--- config.mk ---
export PLATFORM = ihp-sg13g2
export DESIGN_NAME = machine_ctl
export DESIGN_NICKNAME = d
export VERILOG_FILES = /design/src/rtl/risc_pkg.sv /design/src/rtl/machine_ctl_decode.sv /design/src/rtl/machine_ctl.sv
export SDC_FILE = /design/constraint.sdc
export NUM_CORES = 1
export LEC_CHECK = 0
export ABC_CLOCK_PERIOD_IN_PS = 800
export BUFFER_PORTS_ARGS = -buffer_cell sg13g2_buf_2
export CAP_MARGIN = 20
export CORE_AREA = 20 20 83 86
export DETAILED_ROUTE_END_ITERATION = 12
export DIE_AREA = 0 0 103 106
export GPL_TIMING_DRIVEN = 0
export PLACE_DENSITY = 0.56
export SLEW_MARGIN = 30
export SYNTH_ARGS = -nofsm -noshare
export SYNTH_HDL_FRONTEND = slang
export SYNTH_SLANG_ARGS = --single-unit
--- constraint.sdc ---
create_clock -name clk -period 0.8 [get_ports clk]
set_input_delay 0.12 -clock clk [delete_from_list [all_inputs] [get_ports clk]]
set_output_delay 0.12 -clock clk [all_outputs]
set_load 0.01 [all_outputs]
--- src/rtl/risc_pkg.sv ---
// Shared RISC CPU definitions: opcode encoding, machine-cycle state encoding,
// datapath strobe bundle and ALU-opcode classification.
package risc_pkg;

  localparam logic [2:0] HLT  = 3'b000;
  localparam logic [2:0] SKZ  = 3'b001;
  localparam logic [2:0] ADD  = 3'b010;
  localparam logic [2:0] ANDD = 3'b011;
  localparam logic [2:0] XORR = 3'b100;
  localparam logic [2:0] LDA  = 3'b101;
  localparam logic [2:0] STO  = 3'b110;
  localparam logic [2:0] JMP  = 3'b111;

  typedef enum logic [3:0] {
    S0 = 4'd0, S1 = 4'd1, S2 = 4'd2, S3 = 4'd3,
    S4 = 4'd4, S5 = 4'd5, S6 = 4'd6, S7 = 4'd7,
    HALTED = 4'd8
  } state_t;

  typedef struct packed {
    logic inc_pc;
    logic load_pc;
    logic load_acc;
    logic load_ir;
    logic rd;
    logic wr;
    logic datactl_ena;
  } ctl_t;

  function automatic logic is_aluop(input logic [2:0] op);
    return (op == ADD) || (op == ANDD) || (op == XORR) || (op == LDA);
  endfunction

endpackage

--- src/rtl/machine_ctl_decode.sv ---
// Combinational strobe row for the machine-cycle state about to be entered.
module machine_ctl_decode
  import risc_pkg::*;
(
  input  state_t     st,
  input  logic [2:0] opcode,
  input  logic       zero,
  output ctl_t       row
);

  logic alu, skz_z, jmp, sto;

  always_comb begin
    alu   = is_aluop(opcode);
    skz_z = (opcode == SKZ) && zero;
    jmp   = (opcode == JMP);
    sto   = (opcode == STO);
    row   = '0;
    case (st)
      S0: begin row.rd = 1'b1; row.load_ir = 1'b1; end
      S1: begin row.rd = 1'b1; row.load_ir = 1'b1; row.inc_pc = 1'b1; end
      S3: row.inc_pc = 1'b1;
      S4: begin
        row.rd          = alu;
        row.inc_pc      = skz_z;
        row.load_pc     = jmp;
        row.datactl_ena = sto;
      end
      S5: begin
        row.rd          = alu;
        row.load_acc    = alu;
        row.inc_pc      = skz_z | jmp;
        row.load_pc     = jmp;
        row.wr          = sto;
        row.datactl_ena = sto;
      end
      S6: begin
        row.rd          = alu;
        row.datactl_ena = sto;
      end
      S7: row.inc_pc = skz_z;
      // S2, HALTED and any illegal encoding drive no strobes
      default: row = '0;
    endcase
  end

endmodule

--- src/rtl/machine_ctl.sv ---
// RISC instruction-cycle sequencer: 8-state machine cycle with registered strobes.
// Optional retired-instruction counter output enabled by MACHINE_ICOUNT_EN.
module machine_ctl
  import risc_pkg::*;
#(
  parameter int OPW    = 3,
  parameter int ICNT_W = 16
) (
  input  logic           clk,
  input  logic           rst,
  input  logic           ena,
  input  logic [OPW-1:0] opcode,
  input  logic           zero,
  output logic           inc_pc,
  output logic           load_pc,
  output logic           load_acc,
  output logic           load_ir,
  output logic           rd,
  output logic           wr,
  output logic           datactl_ena,
  output logic           halt
`ifdef MACHINE_ICOUNT_EN
  ,
  output logic [ICNT_W-1:0] icount
`endif
);

  state_t state, nxt;
  logic   run;   // 0 after reset or an ena=0 edge: next ena=1 edge enters S0
  ctl_t   ctl, row;

  always_comb begin
    nxt = S0;
    if (run) begin
      case (state)
        S0:      nxt = S1;
        S1:      nxt = S2;
        S2:      nxt = S3;
        S3:      nxt = (opcode == HLT) ? HALTED : S4;
        S4:      nxt = S5;
        S5:      nxt = S6;
        S6:      nxt = S7;
        S7:      nxt = S0;
        HALTED:  nxt = HALTED;
        default: nxt = S0;
      endcase
    end
  end

  machine_ctl_decode u_dec (
    .st     (nxt),
    .opcode (opcode),
    .zero   (zero),
    .row    (row)
  );

  always_ff @(posedge clk or negedge rst) begin
    if (!rst) begin
      state <= S0;
      run   <= 1'b0;
      ctl   <= '0;
      halt  <= 1'b0;
    end else if (state == HALTED) begin
      ctl  <= '0;
      halt <= 1'b1;
    end else if (!ena) begin
      state <= S0;
      run   <= 1'b0;
      ctl   <= '0;
    end else begin
      state <= nxt;
      run   <= 1'b1;
      ctl   <= row;
      if (nxt == HALTED) halt <= 1'b1;
    end
  end

  assign inc_pc      = ctl.inc_pc;
  assign load_pc     = ctl.load_pc;
  assign load_acc    = ctl.load_acc;
  assign load_ir     = ctl.load_ir;
  assign rd          = ctl.rd;
  assign wr          = ctl.wr;
  assign datactl_ena = ctl.datactl_ena;

`ifdef MACHINE_ICOUNT_EN
  // Only a completed S7 -> S0 step retires an instruction
  always_ff @(posedge clk or negedge rst) begin
    if (!rst)                            icount <= '0;
    else if (ena && run && state == S7)  icount <= icount + 1'b1;
  end
`endif

endmodule

# ---- After elaboration in Yosys (flattened, before gate mapping)
# Index checks and enable logic that the tools add are counted.
dict set report totals {
  reg_bits 13
  inputBits 7
  out_inout_bits 8
  word_cells 64
}
dict set report op_classes {
  n_eq_ne 21
  n_mux 17
  n_bitwise 1
  reduce_logical 15
}
# cell count
set ops {}
lappend ops {{$pmux 4 s8} 1}
lappend ops {{$eq 4x3->1 const B} 7}
lappend ops {{$mux 7} 2}
lappend ops {{$eq 3x3->1 const B} 4}
lappend ops {{$eq 4x2->1 const B} 3}
lappend ops {{$mux 4} 3}
lappend ops {{$mux 1} 9}
lappend ops {{$eq 4x1->1 const B} 2}
lappend ops {{$eq 4x4->1 const B} 2}
lappend ops {{$logic_not 4->1} 2}
lappend ops {{$reduce_or 2->1} 4}
lappend ops {{$eq 3x2->1 const B} 2}
lappend ops {{$reduce_bool 2->1} 2}
lappend ops {{$eq 3x1->1 const B} 1}
lappend ops {{$logic_not 3->1} 1}
lappend ops {{$logic_or 1x1->1} 3}
lappend ops {{$pmux 1 s3} 1}
lappend ops {{$reduce_or 3->1} 1}
lappend ops {{$pmux 1 s2} 1}
lappend ops {{$reduce_and 2->1} 1}
lappend ops {{$logic_and 1x1->1} 1}
lappend ops {{$or 1x1->1} 1}

# ---- Logic depth before layout (Yosys ltp)
# Gate-level depths: netlist of the first run.
dict set report logic_depth {
  word_depth 9
  ltp_mapped 5
  depth_no_buf 4
}

# ---- Hierarchy
# Synthesis of the first run repeated with hierarchy kept, for this count alone.
dict set report unflattened {
  hier_cells 64
  hier_area_um2 1152.1
}
# module n_inst cells_each area_per_inst_um2 seq_area_each_um2
set modules_own_cells {}
lappend modules_own_cells {machine_ctl 1 43 952.6 636.9}
lappend modules_own_cells {machine_ctl_decode 1 21 199.6 0.0}

# ---- Least setup slack after synthesis of the first run
# No wires, ideal clock.
dict set report synth_timing {
  path_kind {register -> register}
  start {register state[3]}
  end {register ctl (netlist bit load_pc)}
  setup_time_ns 0.118
  arrival_ns 0.641
  required_ns 0.682
  slack_ns 0.042
  path_stages_with_launch 5
  path_buffers 0
  period_less_slack_ns 0.758
  cell_sequence {dfrbpq_1 -> nand3b_1 -> nand2b_1 -> inv_1 -> and3_1}
}
dict set report synth_between {
  elab_chain_cells 8
  elab_cells_between_ends 16
  classes_between {9 x eq/ne; 5 x mux; 2 x reduce/logical}
}
# item line
set synth_lines {}
lappend synth_lines {{start, declared} machine_ctl.sv:28} ;# state_t state, nxt;
lappend synth_lines {{start signal, assigned} machine_ctl.sv:71} ;# state <= nxt;
lappend synth_lines {{$eq 4x4->1, or another cell as far along} {machine_ctl.sv:35, machine_ctl.sv:63}}
lappend synth_lines {{$pmux 4 s8} machine_ctl.sv:35} ;# case (state)
lappend synth_lines {{$mux 4} machine_ctl.sv:34} ;# if (run) begin
lappend synth_lines {{$eq 4x3->1} machine_ctl_decode.sv:19} ;# case (st)
lappend synth_lines {{$reduce_or 2->1 (no line)} --}
lappend synth_lines {{$mux 1} machine_ctl_decode.sv:19}
lappend synth_lines {{$mux 7} machine_ctl.sv:66} ;# end else if (!ena) begin
lappend synth_lines {{$mux 7 *} machine_ctl.sv:63} ;# end else if (state == HALTED) begin
lappend synth_lines {{end signal, assigned} machine_ctl.sv:73} ;# ctl <= row;
lappend synth_lines {{end, declared} machine_ctl.sv:30} ;# ctl_t ctl, row;
# Mark *: on every way between the ends. The rest lies on a longest branch, timed or not.
# A chain may end at the register's enable or synchronous reset.

# ---- Final worst setup path of the first run
# Ends and elaborated chain as after synthesis.

==> summary.txt, run 1 <==
STA
  • Fin crit share: 1.01
  • FMAX: 1.24 GHz
  • Unrepaired setup endpoints after global routing: yes
  • Final hold violation count: 0
  • Final Hold Slack: 0.103 ns
  • Setup TNS: -0.00744 ns
  • Worst slew pin tran: 0.212 ns
  • Clock skew: 0.00431 ns
  • Worst relative slew slack: 0.915
  • Fin worst setup slack: -0.00744 ns
  • Max-fanout violation count: 0
  • Pins Over Slew Limit: 0
  • Final setup fails: 1
  • Final min period: 0.807 ns

Place
  • Hpwl dp: 1600 um
  • GP Congestion: 0.473
  • Pre-CTS setup slack: -0.119 ns
  • Buffers on Ports: 14
  • Cell Count Post-Placement: 82

Synthesis
  • Netlist cell types: 21
  • Net Count, Synth: 72
  • Post-Syn Instances: 65
  • Top FF cell, synth: dfrbpq_1
  • Synth area leader: dfrbpq_1
  • Seq cells post-synth: 13
  • Syn. warnings: 1
  • Commonest cells in the netlist: dfrbpq_1, nand2_1, nor2_1
  • Sequential fraction of the synthesis area: 0.574
  • Most numerous cell in the Yosys netlist: dfrbpq_1
  • Yosys top cell area share: 0.574
  • Dominant cells by area after synthesis: dfrbpq_1, nand2_1, a21oi_1, nor2_1, nand2b_1
  • Synthesized area per cell: 17.1 um^2
  • Syn Std Cell Area: 1110 um^2

GRT
  • Global routing usage on Metal4: 0
  • Metal2 usage: 0.0713
  • Largest net degree at the start of global routing: 9
  • Total grt overflow: 0
  • Metal3 usage: 0.0398
  • Vias in the first global route: 534
  • Tot GR Track Use: 0.0266
  • Wire length of the first global-routing pass: 3110 um
  • Antenna violations before repair: 0
  • Busiest grt layer: Metal2

Finish
  • Layout Cells excl Fill: 92
  • Fillers: 249
  • Antenna diodes: 0
  • Area growth from synthesis to layout: 26.0%
  • Nets@finish: 100
  • Share of layout cells above drive strength 1: 0.348

Clocking
  • Clock root cell: buf_2
  • H-tree depth: 1
  • Clk buf depth: 2
  • CTS Buf Count: 3
  • CTS tree: built
  • Clk pin slew, worst setup/hold paths: 0.07 ns
  • Num Clock Sinks: 13
  • CTS hold repair buffers: 0
  • Worst skew pair latency: 0.17 ns

Power
  • Power Density: 783 nW/um^2
  • Leakage: 155 nW
  • Worst ir drop on vdd: 0.00251 V

Job
  • Max cap viols: 0

Detailed routing
  • DRT Pass-1 Iters: 4
  • Routed vias/inst: 5.71
  • DR DRC count: 0
  • Final wirelength: 2060 um
  • Antenna Nets Post-Route: 0
  • Per-cell routed wire length: 22.4 um
  • Routed vias: 525
  • Drt first-iter violations: 25

Run status
  • Status: finished with violations
  • Failing checks: negative setup slack

Floorplanning
  • Core area: 3770 um^2
  • Num ports: 15
  • Die Y: 106 um
  • Die Wd: 103 um
  • Num rows: 16
  • Initial core utilization: 0.294
  • Die Area: 10,900 um^2
  • Num tapcells: 0

Setup path
  • CP Capture Type: register
  • Critical path class: register to register
  • Max FO, Critical Path: 5
  • CP arrival: 0.87 ns
  • Required time worst endpoint: 0.86 ns
  • Reg2Reg Setup Slack: -0.007 ns
  • Worst setup SP type: register

Hold path
  • Worst min-delay path class: input pin to register
-- through the flow --
stage / util / instance area, um^2 / power [mW]
2_1_floorplan: - / 1110 / 0.875
3_3_place_gp: 0.327 / 1240 / 0.898
3_5_place_dp: 0.333 / 1260 / 0.900
4_1_cts: 0.351 / 1330 / 1.10
5_1_grt: 0.370 / 1400 / 1.13
6_report: 0.370 / 1400 / 1.09
-- placed cells by master, fill, tap and decap left out, types with 2 or more instances in the layout --
cell type / instances
nand2_1: 7
and2_1: 2
nand4_1: 2
nor2_1: 4
buf_8: 2
dfrbpq_1: 8
o21ai_1: 4
buf_2: 17
a21oi_1: 5
nor3_1: 3
nand2b_1: 3
buf_1: 8
inv_1: 4
dfrbpq_2: 5
nor2_2: 2
nand3b_1: 2
-- per-layer routing --
metal	part of all wire	wire length (um)
Metal5	0	0
Metal3	0.42	863
Metal4	0.022	46
Metal2	0.56	1150
-- worst max-delay path, stage by stage (launching register included) --
cell      delay (ns)
dfrbpq_2        0.22
nand3b_1        0.17
nand2b_2        0.17
inv_2           0.03
and3_1          0.11
-- where the power goes --
group / switching (mW) / internal [mW]
clock: 0.130 / 0.0791
sequential: 0 / 0.848
combinational: 0.0214 / 0.0152
total: 0.151 / 0.943
-- registers in the layout, summed over array words and instances, names as in the netlist --
signal,cells
run,1
load_pc,1
state,4
load_ir,1
halt,1
datactl_ena,1
rd,1
load_acc,1
wr,1
inc_pc,1
-- layout make-up --
| class | count | area, um^2 | share of cell area |
|---|---|---|---|
| Clock buffer | 3 | 27.2 | 0.0195 |
| Timing Repair Buffer | 23 | 209 | 0.149 |
| Multi-Input combinational cell | 47 | 463 | 0.331 |
| Inverter | 4 | 23.6 | 0.0169 |
| Clock inverter | 1 | 5.44 | 0.00390 |
| Buffer | 1 | 23.6 | 0.0169 |
| Sequential cell | 13 | 646 | 0.462 |
-- timing repair --
item	in CTS	in global routing
cloned	0	0
resized for setup	10	6
setup buffers	1	5
pin swaps	2	3
endpoints found under the setup margin	11	6
-- final timing paths --
kind	cells past startpoint	start	end
worst max-delay path	4	state[3]	load_pc
worst min-delay path	2	opcode[0]	datactl_ena
worst max register to register	4	state[3]	load_pc
worst min register to register	1	halt	halt
max in group asynchronous	2	rst	state[2]
min in group asynchronous	2	rst	state[0]
-- cell families (layout without fill, tap and decap cells) --
family / count (synthesis) / after routing / share of synthesized area
xor gates and xnor gates: 1 / 1 / 0.0131
buffers and inverters: 5 / 32 / 0.0278
and+or+nand+nor: 33 / 33 / 0.260
muxes: 1 / 1 / 0.0164
DFF: 13 / 13 / 0.574
AOI/OAI and AO/OA: 12 / 12 / 0.108
Note: power is estimated with default switching activity, not from simulation.
==> run 2: changes to the inputs <==
- CORE_AREA: 20 20 83 86 -> 24 24 87 90
- DIE_AREA: 0 0 103 106 -> 0 0 111 114
==> summary.txt, run 2 (synthesized netlist as in run 1, its figures left out) <==
Finish
  • Commonest non-fill, non-tap cells in the layout: buf_2, buf_1, dfrbpq_1
  • Fillers: 252 (+1.2%)
  • Most common cell after layout, fill and taps aside: buf_2
  • Largest register FFs: 4 (unchanged)
  • Area growth from synthesis to layout: 28.0%
  • Antenna diodes: 0 (unchanged)
  • Share of layout cells above drive strength 1: 0.337 (-0.0110)
  • Largest register by flop count: state
  • Nets@finish: 103 (+3.0%)
  • FF/Latch Area: 646 um^2 (unchanged)
  • Area of the multi-input gates: 463 um^2 (unchanged)

STA
  • Worst slew pin tran: 0.223 ns (+0.0104 ns)
  • Final hold violation count: 0 (unchanged)
  • Final min period: 0.784 ns (-0.0239 ns)
  • Pins Over Slew Limit: 0 (unchanged)
  • Clock skew: 0.00410 ns (-0.000210 ns)
  • FMAX: 1.28 GHz (+3.0%)
  • Worst relative slew slack: 0.911 (-0.00416)
  • Max-fanout violation count: 0 (unchanged)
  • Setup TNS: 0 ns (+0.00744 ns)
  • Fin worst setup slack: 0.0164 ns (+0.0239 ns)
  • Unrepaired setup endpoints after global routing: yes
  • Fin crit share: 0.979 (-0.0299)
  • Final setup fails: 0 (-1)

Setup path
  • CP Cell Sequence: nand3b_1 -> nand2b_2 -> inv_1 -> and3_1
  • Reg2Reg Setup Slack: 0.02 ns (+0.02 ns)
  • CP max stage cell: dfrbpq_2
  • Crit path max-delay family: simple AND/OR/NAND/NOR gates
  • CP Capture Type: register
  • Max incr delay on CP: 0.21 ns (about the same)
  • Required time worst endpoint: 0.85 ns (about the same)
  • Max FO, Critical Path: 3 (-2)
  • Buf/Inv on CP: 1 (unchanged)
  • CP arrival: 0.84 ns (-0.03 ns)
  • Worst setup SP type: register
  • Critical path class: register to register

Place
  • Buffers on Ports: 14 (unchanged)
  • Hpwl dp: 1600 um (+0.14%)
  • Pre-CTS setup slack: -0.0915 ns (+0.0276 ns)
  • GP Congestion: 0.492 (+3.9%)

Clocking
  • CTS tree: built
  • Clk buf depth: 2 (unchanged)
  • CTS Buf Count: 3 (unchanged)
  • Num Clock Sinks: 13 (unchanged)
  • H-tree depth: 1 (unchanged)
  • Worst skew pair latency: 0.17 ns (about the same)
  • Clk pin slew, worst setup/hold paths: 0.07 ns (about the same)
  • Clock root cell: buf_2

Detailed routing
  • DRT Pass-1 Iters: 4 (unchanged)
  • Routed vias: 543 (+3.4%)
  • Final wirelength: 2110 um (+2.3%)
  • Per-cell routed wire length: 22.2 um (-0.90%)
  • Antenna Nets Post-Route: 0 (unchanged)
  • DR DRC count: 0 (unchanged)
  • Routed vias/inst: 5.72 (+0.16%)
  • Drt first-iter violations: 12 (-52%)

Floorplanning
  • Die Wd: 111 um (+7.8%)
  • Die Area: 12,700 um^2 (+16%)
  • Num ports: 15 (unchanged)
  • Num tapcells: 0 (unchanged)
  • Initial core utilization: 0.292 (-0.00224)
  • Core area: 3800 um^2 (+0.77%)
  • Die Y: 114 um (+7.5%)
  • Num rows: 16 (unchanged)

GRT
  • Wire length of the first global-routing pass: 3250 um (+4.6%)
  • Antenna violations before repair: 0 (unchanged)
  • Total grt overflow: 0 (unchanged)
  • Vias in the first global route: 551 (+3.2%)
  • Tot GR Track Use: 0.0236 (-0.00300)
  • Largest net degree at the start of global routing: 9 (unchanged)

Power
  • Worst ir drop on vdd: 0.00209 V (-17%)
  • Power Density: 766 nW/um^2 (-2.2%)
  • Leakage: 155 nW (+0.16%)

Run status
  • Status: finished clean

Hold path
  • Worst min-delay path class: input pin to register

Job
  • Max cap viols: 0 (unchanged)
## run 2: through the flow
step / utilization / hold slack [ns] / std cells / power [mW] / instance area [um^2]
4_1_cts: 0.350 / 0.110 / 88 / 1.10 / 1330
5_1_grt: 0.373 / 0.114 / 95 / 1.12 / 1420
6_report: 0.373 / 0.112 / 95 / 1.09 / 1420
3_3_place_gp: 0.325 / 0.296 / 79 / 0.897 / 1240
3_5_place_dp: 0.331 / 0.299 / 82 / 0.901 / 1260
2_1_floorplan: - / 0.179 / 65 / 0.875 / 1110
## run 2: layout make-up
cell class	count	share of cell area
flip-flops and latches	13	0.455
multi-input cells	47	0.326
repair buffers	26	0.164
clock buffers	3	0.0192
plain buffers	1	0.0166
inverters	4	0.0153
clock inverters	1	0.00384
## run 2: power breakdown
group	total [mW]	internal, mW	switching, mW
Sequential	0.849	0.849	0
Clock	0.201	0.0790	0.122
Combinational	0.0363	0.0147	0.0215
## run 2: timing repair
action	CTS	global route
setup buffers	2	7
hold buffers	0	0
setup endpoints to repair	10	7
gates resized for setup	10	6
pin swaps	1	9
## run 2: worst paths after layout
check | cells after the start | end | from
worst max register to register | 4 | load_pc | state[3]
max in group asynchronous | 2 | inc_pc | rst
worst min register to register | 1 | halt | halt
worst min-delay path | 2 | datactl_ena | opcode[0]
min in group asynchronous | 2 | state[1] | rst
worst max-delay path | 4 | load_pc | state[3]
## run 2: per-layer routing
layer	global-route usage	part of all wire	wire length, um
Metal2	0.0571	0.50	1050
Metal3	0.0395	0.49	1040
Metal4	0	0.011	24
Metal5	0	0	0
==> run 3: changes to the inputs <==
- RECOVER_POWER: default -> 100
==> summary.txt, run 3 (synthesized netlist as in run 1, its figures left out) <==
Setup path
  • CP Cell Sequence: nand3b_1 -> nand2b_2 -> inv_1 -> and3_1
  • CP Capture Type: register
  • Max incr delay on CP: 0.21 ns (about the same)
  • RR Startpoint: state[3]
  • Cell depth of the worst setup path: 4 (unchanged)
  • CP arrival: 0.84 ns (about the same)
  • R2R cell count: 4 (unchanged)
  • Crit path max-delay family: simple AND/OR/NAND/NOR gates
  • Worst setup SP type: register
  • Critical path class: register to register
  • Reg2Reg Setup Slack: 0.02 ns (about the same)
  • Buf/Inv on CP: 1 (unchanged)
  • Worst r2r dst: load_pc
  • Required time worst endpoint: 0.85 ns (about the same)
  • Max FO, Critical Path: 3 (unchanged)
  • CP max stage cell: dfrbpq_2

Clocking
  • Worst skew pair latency: 0.17 ns (about the same)
  • CTS Buf Count: 3 (unchanged)
  • H-tree depth: 1 (unchanged)
  • Clock root cell: buf_2
  • Clk buf depth: 2 (unchanged)
  • CTS tree: built
  • Num Clock Sinks: 13 (unchanged)
  • CTS hold repair buffers: 0 (unchanged)
  • Clk pin slew, worst setup/hold paths: 0.07 ns (about the same)

STA
  • Fin crit share: 0.980 (about the same)
  • Setup TNS: 0 ns (unchanged)
  • Max-fanout violation count: 0 (unchanged)
  • Clock skew: 0.00402 ns (-0.0000778 ns)
  • Final hold violation count: 0 (unchanged)
  • FMAX: 1.28 GHz (about the same)
  • Final setup fails: 0 (unchanged)
  • Worst slew pin tran: 0.224 ns (+0.000963 ns)
  • Worst relative slew slack: 0.911 (about the same)
  • Pins Over Slew Limit: 0 (unchanged)
  • Final Hold Slack: 0.110 ns (-0.00110 ns)
  • Final min period: 0.784 ns (+0.000407 ns)
  • Unrepaired setup endpoints after global routing: yes

Power
  • Switch Pwr: 0.144 mW (about the same)
  • Pwr Total: 1.09 mW (about the same)
  • Leakage: 155 nW (about the same)
  • Gate power share: 0.033 (about the same)
  • Sequential share of power: 0.782 (about the same)
  • Power Density: 774 nW/um^2 (+1.1%)
  • Clock power share: 0.185 (about the same)
  • Switching share of power: 0.132 (about the same)
  • Internal Power: 0.942 mW (about the same)
  • Worst ir drop on vdd: 0.00210 V (+0.26%)

GRT
  • Vias in the first global route: 551 (unchanged)
  • Antenna violations before repair: 0 (unchanged)
  • Global routing usage on Metal4: 0 (unchanged)
  • Tot GR Track Use: 0.0236 (unchanged)
  • Metal3 usage: 0.0395 (unchanged)
  • Wire length of the first global-routing pass: 3250 um (unchanged)
  • Total grt overflow: 0 (unchanged)
  • Largest net degree at the start of global routing: 9 (unchanged)
  • Metal2 usage: 0.0571 (unchanged)
  • Busiest grt layer: Metal2

Detailed routing
  • Per-cell routed wire length: 22.1 um (-0.57%)
  • Routed vias/inst: 5.69 (-0.37%)
  • Antenna Nets Post-Route: 0 (unchanged)
  • Final wirelength: 2100 um (-0.57%)
  • DRT Pass-1 Iters: 4 (unchanged)
  • Drt first-iter violations: 14 (+2)
  • DR DRC count: 0 (unchanged)
  • Routed vias: 541 (-0.37%)

Finish
  • Commonest non-fill, non-tap cells in the layout: buf_1, buf_2, dfrbpq_1
  • Most common cell after layout, fill and taps aside: buf_1
  • Layout Cells excl Fill: 95 (unchanged)
  • Fillers: 257 (+2.0%)
  • Antenna diodes: 0 (unchanged)
  • Share of layout cells above drive strength 1: 0.242 (-0.0947)
  • Area growth from synthesis to layout: 26.5%
  • Largest register by flop count: state
  • Largest register FFs: 4 (unchanged)
  • Final Core Density: 0.369 (-0.00429)
  • Nets@finish: 103 (unchanged)

Floorplanning
  • Initial core utilization: 0.292 (unchanged)
  • Num tapcells: 0 (unchanged)
  • Die Area: 12,700 um^2 (unchanged)
  • Num rows: 16 (unchanged)
  • Die Wd: 111 um (unchanged)
  • Num ports: 15 (unchanged)
  • Die Y: 114 um (unchanged)
  • Core area: 3800 um^2 (unchanged)

Job
  • Max cap viols: 0 (unchanged)

Place
  • GP Congestion: 0.492 (unchanged)
  • Cell Count Post-Placement: 82 (unchanged)
  • Buffers on Ports: 14 (unchanged)
  • Hpwl dp: 1600 um (unchanged)

Hold path
  • Worst min-delay path class: input pin to register
  • WHS Endpoint: datactl_ena
  • Hold wc startpoint: opcode[0]
  • Hold Path Depth: 2 (unchanged)

Run status
  • Status: finished clean
==> run 3: cell types whose count changed in the layout (fill, tap and decap cells not counted) <==
cell,before,now
buf_1,10,19
buf_2,18,9
==> run 3: cell type report <==
type                       count  area, um^2  share of cell area
buffer                         1        23.6              0.0168
multi-input combinational     47         463               0.330
inverter                       4        21.8              0.0155
clock buffer                   3        27.2              0.0194
clock inverter                 1        5.44             0.00388
timing repair buffer          26         216               0.154
sequential                    13         646               0.461
==> run 3: metal layers <==
metal / up-vias / routed length (um)
Metal1: 288 / -
Metal2: 247 / 1060
Metal3: 6 / 1020
Metal4: 0 / 19
Metal5: - / 0
==> run 3: worst max path at each step <==
| stage | to | startpoint | slack [ns] |
|---|---|---|---|
| floorplan | load_pc | state[3] | 0.04 |
| global placement | load_pc | state[3] | -0.09 |
| detailed placement | load_pc | state[2] | -0.09 |
| CTS | load_pc | state[3] | 0.005 |
| global route | load_pc | state[3] | -0.07 |
| finish | load_pc | state[3] | 0.02 |
==> run 3: power by group through the flow <==
stage	Sequential, mW	Combinational (mW)	Clock [mW]
global route	0.845	0.0406	0.231
detailed placement	0.865	0.0356	0
CTS	0.848	0.0358	0.212
floorplan	0.866	0.00905	0
global placement	0.865	0.0322	0
finish	0.849	0.0357	0.201
==> run 3: stage by stage <==
| step | area [um^2] | setup slack (ns) |
|---|---|---|
| after floorplan | 1110 | 0.0416 |
| after global placement | 1240 | -0.0944 |
| after detailed placement | 1260 | -0.0915 |
| after CTS | 1330 | 0.00480 |
| after global routing | 1400 | -0.0668 |
| final | 1400 | 0.0160 |
==> run 3: what timing repair did <==
item / 4_1_cts / 5_1_grt
endpoints found under the setup margin: 10 / 7
pin swaps: 1 / 9
gates resized for setup: 10 / 6
endpoints found under the hold margin: 0 / 0
setup buffers: 2 / 7
